File: src/rtl/mipi_rx.sv
// mipi_rx: single-lane D-PHY receiver. It detects LP HS-entry, hunts the HS sync byte,
// and delivers byte-aligned data with valid/sop/eop strobes.
module mipi_rx #(
  parameter int LP_FILT = 3,
  parameter int SYNC_TIMEOUT = 64
) (
  input  logic       clk,
  input  logic       rst,
  input  logic       d_lp_p,
  input  logic       d_lp_n,
  input  logic [1:0] d_hs_in,
  output logic       term_en,
  output logic       hs_active,
  output logic [7:0] d_out,
  output logic       d_valid,
  output logic       d_sop,
  output logic       d_eop,
  output logic       sync_err
);
  typedef enum logic [2:0] {WAIT_STOP, STOP, HS_RQST, HS_SYNC, HS_DATA} state_t;
  state_t state, nxt;
  logic [1:0] s1, s2, cand, lp;
  logic [3:0] cnt, run;
  logic [9:0] sr, sr_nxt;
  logic [7:0] tcnt;
  logic [1:0] pc;
  logic off, first, hit, err, eop, emit, m0, m1, hs;
  assign term_en = hs;
  assign hs_active = hs;
  always_comb begin
    run = s2 == cand ? cnt + 4'd1 : 4'd1;
    sr_nxt = {d_hs_in[1], d_hs_in[0], sr[9:2]};
    m0 = sr_nxt[9:2] == 8'hB8;
    m1 = sr_nxt[8:1] == 8'hB8;
    hs = state == HS_SYNC || state == HS_DATA;
    emit = state == HS_DATA && pc == 2'd3;
    nxt = state;
    hit = 1'b0;
    err = 1'b0;
    eop = 1'b0;
    case (state)
      WAIT_STOP: nxt = lp == 2'b11 ? STOP : WAIT_STOP;
      STOP:      nxt = lp == 2'b01 ? HS_RQST : lp == 2'b11 ? STOP : WAIT_STOP;
      HS_RQST:   nxt = lp == 2'b00 ? HS_SYNC : lp == 2'b11 ? STOP : lp == 2'b10 ? WAIT_STOP : HS_RQST;
      HS_SYNC:
        if (lp == 2'b11) begin
          err = 1'b1;
          nxt = STOP;
        end else if (tcnt >= 8'd3 && (m0 || m1)) begin
          hit = 1'b1;
          nxt = HS_DATA;
        end else if (tcnt == 8'(SYNC_TIMEOUT - 1)) begin
          err = 1'b1;
          nxt = WAIT_STOP;
        end
      HS_DATA:
        if (lp == 2'b11) begin
          eop = 1'b1;
          nxt = STOP;
        end
      default: nxt = WAIT_STOP;
    endcase
  end
  always_ff @(posedge clk)
    if (rst) begin
      s1 <= '0;
      s2 <= '0;
      cand <= '0;
      cnt <= '0;
      lp <= '0;
      state <= WAIT_STOP;
      sr <= '0;
      tcnt <= '0;
      pc <= '0;
      off <= 1'b0;
      first <= 1'b0;
      d_out <= '0;
      d_valid <= 1'b0;
      d_sop <= 1'b0;
      d_eop <= 1'b0;
      sync_err <= 1'b0;
    end else begin
      s1 <= {d_lp_p, d_lp_n};
      s2 <= s1;
      cand <= s2;
      cnt <= s2 == lp ? 4'd0 : run;
      if (s2 != lp && run == 4'(LP_FILT)) lp <= s2;
      state <= nxt;
      sr <= hs ? sr_nxt : '0;
      tcnt <= state == HS_SYNC ? tcnt + 8'd1 : 8'd0;
      pc <= hit ? 2'd0 : state == HS_DATA ? pc + 2'd1 : pc;
      if (hit) off <= !m0;
      first <= hit | (first & !emit);
      d_valid <= emit;
      d_sop <= emit & first;
      d_eop <= eop;
      sync_err <= err;
      if (emit) d_out <= off ? sr_nxt[8:1] : sr_nxt[9:2];
    end
endmodule
File: config.mk
export PLATFORM = asap7
export DESIGN_NAME = mipi_rx
export DESIGN_NICKNAME = d
export VERILOG_FILES = /design/src/rtl/mipi_rx.sv
export SDC_FILE = /design/constraint.sdc
export NUM_CORES = 1
export LEC_CHECK = 0
export BUFFER_PORTS_ARGS = -buffer_cell BUFx2_ASAP7_75t_R
export CORE_MARGIN = 2.5
export CORE_UTILIZATION = 38
export CORNER = TC
export CTS_CLUSTER_SIZE = 14
export DETAILED_ROUTE_END_ITERATION = 12
export SLEW_MARGIN = 25
export SYNTH_ARGS = -nofsm -noshare
export SYNTH_HDL_FRONTEND = slang
export SYNTH_SLANG_ARGS = --single-unit
File: constraint.sdc
# times in ps, capacitances in fF
create_clock -name clk -period 376 [get_ports clk]
set_clock_uncertainty 20 [all_clocks]
set_input_delay 37.6 -clock clk [delete_from_list [all_inputs] [get_ports clk]]
set_output_delay 37.6 -clock clk [all_outputs]
set_load 0.5 [all_outputs]
Word-level counts from Yosys, hierarchy flattened:

Index checks and enable logic that the tools add are counted.
W data, S select, Z words.

* add/sub/neg operators: 3
* $lt $le $gt $ge: 1
* equality and inequality tests: 17
* muxes and demuxes: 19
* bitwise logic cells: 6
* reductions and logical operators: 15

Operator list (number)
* $eq A8 B8 Y1 const B: 2
* $pmux W3 S5: 1
* $mux W3: 4
* $reduce_or A2 Y1: 5
* $add A8 B1 Y8 const B: 1
* $eq A8 B6 Y1 const B: 1
* $ge A8 B2 Y1 const B: 1
* $mux W1: 8
* $mux W2: 4
* $mux W8: 1
* $eq A2 B2 Y1 const B: 3
* $eq A3 B2 Y1 const B: 2
* $add A4 B1 Y4 const B: 1
* $eq A2 B2 Y1: 2
* $eq A4 B2 Y1 const B: 1
* $mux W4: 1
* $ne A4 B4 Y1 const B: 1
* $eq A3 B1 Y1 const B: 1
* $eq A3 B3 Y1 const B: 1
* $logic_and A1 B1 Y1: 3
* $logic_not A3 Y1: 1
* $not A1 Y1: 3
* $add A2 B1 Y2 const B: 1
* $and A1 B1 Y1: 2
* 8 further kinds: 10

* flip-flop bits (word level): 49
* bits of input ports: 6
* output and inout bits: 14
* word-level logic and storage cells: 77

Depth between registers and ports, before layout:

Gate-level depths: netlist (run 1).

* depth in word-level cells: 7
* depth in mapped cells: 7
* mapped depth without buffers: 5

Worst setup path after synthesis (run 1):

No wires, ideal clock.

* path kind: register to register
* start point: reg state[1]
* end point: reg d_out[0]
* setup time: 20.1 ps
* arrival time: 224.0 ps
* required time: 335.9 ps
* path slack: 111.9 ps
* cell stages (with the launch flop): 8
* buffers on the path: 2
* period minus slack after synthesis: 264.1 ps
* cell sequence: DFFHQNx1 -> INVx2 -> OR3x1 -> BUFx6f -> OR3x1 -> BUFx6f -> NAND2x1 -> OA211x2

* cells in the longest elaborated chain, start to end: 2

Ends and longest elaborated chain
* start: declaration: RTL line 21 `state_t state, nxt;`
* start signal: assignment: RTL line 88 `state <= nxt;`
* $eq A3 B3 Y1: RTL line 36 `emit = state == HS_DATA && pc == 2'd3;`
* $logic_and A1 B1 Y1: RTL line 36
* end signal: assignment: RTL line 98 `if (emit) d_out <= off ? sr_nxt[8:1] : sr_nxt[9:2];`
* end: declaration: RTL line 14 `output logic [7:0] d_out,`

Every way passes these cells.
A chain may end at the register's enable or synchronous reset.

Final worst setup path (run 1):

* start point: reg state[1]
* end point: reg d_out[1]

Same word-level chain as after synthesis.

==> results.py, run 1 <==
metrics = {
    "outcome": {
        "status": "finished clean",
    },
    "sta": {
        "layout_min_cycle_time_ps": 325,
        "hold_viol_final": 0,
        "slew_headroom_pct": 50.9,
        "worst_pin_slew_ps": 157,
        "drv_slew": 0,
        "grt_setup_unrepaired": "false",
        "worst_slack_ps": 51.0,
        "finalSetupViolations": 0,
        "fin_crit_sh_pct": 86.4,
        "finalSetupTns_ps": 0,
        "max_freq_ghz": 3.08,
    },
    "grt": {
        "grt_pass1_wl_um": 722,
        "grt_overflow_total": 0,
        "grt_pass1_vias": 1570,
        "track_usage_pct": 2.88,
        "grt_max_degree": 21,
    },
    "clock_tree": {
        "cts_buffers": 5,
        "cts.clk_slew.worst_paths_ps": 40,
        "post-cts-setup-buffers": 0,
        "cts.sinks": 46,
        "postCtsResizedCells": 0,
        "clk_latency_ps": 55,
        "hold_buffers": 8,
        "clockBufferDepth": 2,
        "cts_htree_levels": 2,
        "tritoncts": "built",
        "cts_root_buffer": "BUFx2",
    },
    "route": {
        "wl_m2_um": 196,
        "drc": 0,
        "route.m3.wl_um": 211,
        "wl_per_cell_um": 1.46,
        "firstDrtPassIters": 3,
        "vias": 1726,
        "drt_iter0_markers": 25,
        "wl_um": 440,
        "wl_m4_um": 20,
        "vias_per_cell": 5.72,
        "antenna_left": 0,
    },
    "critical_path": {
        "crit_end": "d_out[1]",
        "worst-setup-path-type": "flip-flop to flip-flop",
        "critPathMaxFanout": 20,
        "r2r_slack_ps": 51,
        "ff2ff_path_depth": 5,
        "worstSetupStartpoint": "state[1]",
        "start_kind": "flip-flop",
        "crit_path_end_kind": "flip-flop",
        "critPathArrivalTime_ps": 347,
        "r2r_start": "state[1]",
        "reg2reg_to": "d_out[1]",
        "worstPathRequired_ps": 398,
    },
    "floorplanning": {
        "start_util_pct": 39.8,
        "ioPinCount": 20,
        "chipWidth_um": 13.7,
        "die_y_um": 13.7,
        "std_cell_rows": 31,
        "core_um2": 72.3,
        "dieArea_um2": 188,
    },
    "place": {
        "dp.cells": 285,
        "place_ws_ps": 56.6,
        "dpl.hpwl_um": 328,
        "place_congestion": 0.512,
        "portBuffers": 19,
    },
    "yosys": {
        "synth.avg_cell_area_um2": 0.133,
        "ys_seq_elements": 46,
        "seq_area_frac_synth_pct": 46.6,
        "ys_warn_count": 1,
        "syn_inst": 216,
        "synth_cell_types": 28,
        "syn_area_um2": 28.8,
        "syn_nets": 222,
    },
    "job": {
        "cap_violations": 0,
    },
    "finish": {
        "area_growth_pct": 11.8,
        "utilization_pct": 44.5,
        "n_antenna_cell": 0,
        "nNetsFinal": 245,
        "drive_above_1_share_pct": 30.8,
        "finalNonFillerCells": 302,
    },
    "min_path": {
        "min_path_type": "input port to flip-flop",
    },
    "power": {
        "power_density_nw_per_um2": 6780,
        "total_leakage_power_nw": 28.4,
        "ir_drop_v": 0.00174,
    },
}
[worst min path at each step]
| stage | startpoint | endpoint | cells past startpoint |
|---|---|---|---|
| finish | rst | first | 3 |
| detailed placement | s1[1] | s2[1] | 1 |
| floorplan | rst | cand[1] | 1 |
| global placement | s1[1] | s2[1] | 1 |
| global route | d_lp_n | s1[0] | 4 |
| CTS | d_hs_in[0] | sr[8] | 4 |
[logic make-up after synthesis]
| logic type | Yosys count | synth area share [%] |
|---|---|---|
| buffers and inverters | 42 | 8.26 |
| xor gates and xnor gates | 9 | 5.02 |
| DFF | 46 | 46.6 |
| AOI/OAI and AO/OA | 35 | 14.0 |
| and+or+nand+nor | 84 | 26.1 |
[cells in the final DEF (no fill, tap or decap)]
master	count
AO21x1	9
AOI211x1	1
AOI221x1	1
OA211x2	12
INVx3	1
AO32x1	1
OR4x1	4
AND2x2	11
OR2x2	3
AND4x1	5
AND3x1	9
DFFHQNx1	46
AOI21x1	1
XNOR2x2	4
OR3x1	11
INVx1	28
AO22x1	1
OAI21x1	6
OA21x2	1
INVx2	2
OAI22x1	1
OR5x1	1
NOR2x1	19
BUFx2	35
NAND2x1	21
XOR2x2	5
AO221x1	1
[sequential cells by signal (all words and copies together), names as in the netlist]
name and cells:
d_out 8, tcnt 8, sr 7, cnt 4
state 3, cand 2, lp 2, pc 2
s1 2, s2 2, d_eop 1, d_sop 1
d_valid 1, first 1, off 1, sync_err 1
[final cells by class]
cell class / instances / area [µm²]
multi-input cells: 128 / 13.0
clock inverters: 1 / 0.0729
fillers: 382 / 40.2
clock buffers: 7 / 0.510
well taps: 62 / 1.81
flip-flops and latches: 46 / 13.4
repair buffers: 28 / 2.04
inverters: 30 / 1.34
[critical path: stages (launching register included)]
cell and delay (ps):
DFFHQNx1 73, INVx2 14, OR3x1 52, OR3x1 90
NAND2x1 27, OA211x2 31
[metal layers]
metal	global-route usage [%]	part of all wire, %	up-vias
M1	-	-	748
M2	6.45	45	922
M3	5.36	48	39
M4	1.30	4.5	17
M5	0.924	2.7	0
M6	0	0	0
M7	0	0	-
[per-stage QoR]
step	power, mW	hold WS [ps]	instance area [µm²]
finish	0.218	5.80	32.2
global route	0.224	3.83	32.2
CTS	0.220	0.0541	32.1
detailed placement	0.159	29.5	30.9
global placement	0.159	29.3	30.9
floorplan	0.157	16.6	28.8
[cells in the mapped netlist]
| cell type | n | area share, % |
|---|---|---|
| AND4x1 | 5 | 1.8 |
| BUFx2 | 9 | 2.3 |
| BUFx3 | 1 | 0.30 |
| AO22x1 | 1 | 0.46 |
| OA211x2 | 12 | 4.9 |
| AO21x1 | 9 | 2.7 |
| AO32x1 | 1 | 0.41 |
| AO221x1 | 1 | 0.51 |
| NOR2x1 | 19 | 5.8 |
| OR4x1 | 4 | 1.4 |
| NAND2x1 | 21 | 6.4 |
| AND3x1 | 9 | 2.7 |
| AND2x2 | 11 | 3.3 |
| OA21x2 | 1 | 0.35 |
| AOI221x1 | 1 | 0.71 |
| INVx1 | 28 | 4.3 |
| OR2x2 | 3 | 0.91 |
| AOI21x1 | 1 | 0.41 |
| OAI22x1 | 1 | 0.51 |
| INVx2 | 2 | 0.41 |
| DFFHQNx1 | 46 | 47 |
| AOI211x1 | 1 | 0.61 |
| BUFx6f | 2 | 1.0 |
| OR5x1 | 1 | 0.41 |
| XOR2x2 | 5 | 2.8 |
| XNOR2x2 | 4 | 2.2 |
| OAI21x1 | 6 | 2.4 |
| OR3x1 | 11 | 3.3 |
[where the power goes]
group          leakage, nW  internal, mW  switching, mW  total (mW)
Clock                0.554        0.0199         0.0447      0.0646
Combinational         17.8       0.00457        0.00386     0.00845
Sequential            10.1         0.144       0.000843       0.145
No activity file was read; power rests on OpenSTA's default activity.
==> inputs of run 2 (changes only) <==
--- a/config.mk
+++ b/config.mk
@@ -7,10 +7,12 @@
 export LEC_CHECK = 0
 export BUFFER_PORTS_ARGS = -buffer_cell BUFx2_ASAP7_75t_R
 export CORE_MARGIN = 2.5
-export CORE_UTILIZATION = 38
+export CORE_UTILIZATION = 63
 export CORNER = TC
 export CTS_CLUSTER_SIZE = 14
 export DETAILED_ROUTE_END_ITERATION = 12
+export GPL_TIMING_DRIVEN = 0
+export PLACE_DENSITY = 0.85
 export SLEW_MARGIN = 25
 export SYNTH_ARGS = -nofsm -noshare
 export SYNTH_HDL_FRONTEND = slang
==> results.py, run 2 (synthesis results as in run 1) <==
metrics = {
    "critical_path": {
        "start_kind": "flip-flop",
        "worstSetupStartpoint": "state[2]",
        "worstPathRequired_ps": 318,
        "r2r_start": "state[1]",
        "critPathMaxFanout": 6,
        "worst-setup-path-type": "flip-flop to output pin",
        "crit_path_end_kind": "output pin",
        "r2r_slack_ps": 96,
        "critPathArrivalTime_ps": 257,
    },
    "place": {
        "portBuffers": 19,
        "dpl.hpwl_um": 330,
        "dp.cells": 283,
        "place_congestion": 0.519,
        "placed_area_um2": 31.6,
    },
    "floorplanning": {
        "die_y_um": 11.8,
        "ioPinCount": 20,
        "core_um2": 43.4,
        "chipWidth_um": 11.8,
        "start_util_pct": 66.3,
        "std_cell_rows": 24,
        "dieArea_um2": 138,
    },
    "route": {
        "wl_m2_um": 167,
        "drt_iter0_markers": 56,
        "drc": 0,
        "wl_um": 430,
        "wl_m4_um": 32,
        "vias": 1781,
        "wl_per_cell_um": 1.43,
        "vias_per_cell": 5.94,
        "route.m3.wl_um": 214,
        "firstDrtPassIters": 4,
        "antenna_left": 0,
    },
    "sta": {
        "grt_setup_unrepaired": "false",
        "drv_slew": 0,
        "finalSetupViolations": 0,
        "worst_pin_slew_ps": 54.3,
        "max_freq_ghz": 3.18,
        "finalSetupTns_ps": 0,
        "layout_min_cycle_time_ps": 315,
        "slew_headroom_pct": 83.0,
        "hold_viol_final": 0,
        "fin_crit_sh_pct": 83.7,
    },
    "clock_tree": {
        "cts.clk_slew.worst_paths_ps": 42,
        "clockBufferDepth": 2,
        "cts_htree_levels": 2,
        "tritoncts": "built",
        "cts_buffers": 5,
        "cts_root_buffer": "BUFx2",
        "post-cts-setup-buffers": 0,
        "clk_latency_ps": 56,
        "cts.sinks": 46,
    },
    "min_path": {
        "hold_path.startpoint": "d_hs_in[0]",
        "min_path_type": "input port to flip-flop",
    },
    "power": {
        "power_density_nw_per_um2": 6880,
        "total_leakage_power_nw": 30.8,
        "ir_drop_v": 0.00159,
    },
    "grt": {
        "grt_overflow_total": 0,
        "grt_pass1_vias": 1755,
        "grt_max_degree": 14,
        "track_usage_pct": 4.02,
        "grt_pass1_wl_um": 733,
    },
    "finish": {
        "reg_top3": "d_out x8, tcnt x8, sr x7",
        "area_growth_pct": 14.4,
        "n_antenna_cell": 0,
        "final_cell_mix": "DFFHQNx1, BUFx2, INVx1",
        "finalNonFillerCells": 300,
        "drive_above_1_share_pct": 34.1,
        "stdcell_area_um2": 32.9,
        "final_common_cell": "DFFHQNx1",
        "nNetsFinal": 257,
    },
    "job": {
        "cap_violations": 0,
    },
    "outcome": {
        "status": "finished clean",
    },
}
==> run 2: changes by cell type in the layout (fill, tap and decap cells not counted), sizes merged <==
cell | previous run | this run
BUF | 35 | 48
INV | 31 | 30
==> run 2: metrics by stage <==
stage	hold slack, ps	setup slack (ps)	utilization (%)	total power [mW]
after global placement	28.8	104	72.7	0.159
final	3.32	61.1	75.9	0.226
after floorplan	16.6	112	-	0.157
after global routing	0.760	47.9	75.9	0.232
after CTS	0.728	59.2	75.9	0.227
after detailed placement	29.7	101	72.7	0.159
==> run 2: final cells by class <==
type / instances / area (µm²)
buffer: 12 / 1.04
clock buffer: 8 / 0.714
fill: 229 / 10.5
inverter: 30 / 1.34
multi-input combinational: 128 / 13.0
sequential: 46 / 13.4
tap: 48 / 1.40
timing repair buffer: 28 / 2.04
==> run 2: per-layer routing <==
layer  GRT usage, %  part of all wire (%)
M2             7.96                    39
M3             8.04                    50
M4             1.98                   7.4
M5             1.60                   3.5
M6                0                     0
M7                0                     0
==> run 2: worst paths after layout <==
path                    to  depth (start not counted)
setup / recovery   term_en                          6
hold / removal       sr[8]                          4
setup reg to reg  d_out[5]                          7
hold reg to reg      s2[0]                          1
==> run 2: critical path, stage by stage (launching register included) <==
cell,delay [ps]
DFFHQNx1,73
INVx1,13
OR3x1,29
BUFx2,29
NAND2x1,20
BUFx2,21
BUFx2,17
==> run 2: where the power goes <==
| part | internal, mW | leakage (nW) | switching, mW |
|---|---|---|---|
| Sequential | 0.144 | 10.1 | 0.000830 |
| Combinational | 0.00484 | 19.9 | 0.00401 |
| Clock | 0.0280 | 0.750 | 0.0444 |
| Total | 0.177 | 30.8 | 0.0493 |
==> run 2: timing repair <==
action,in CTS,in global routing
resized for setup,0,0
hold endpoints to repair,6,0
hold buffers,9,0
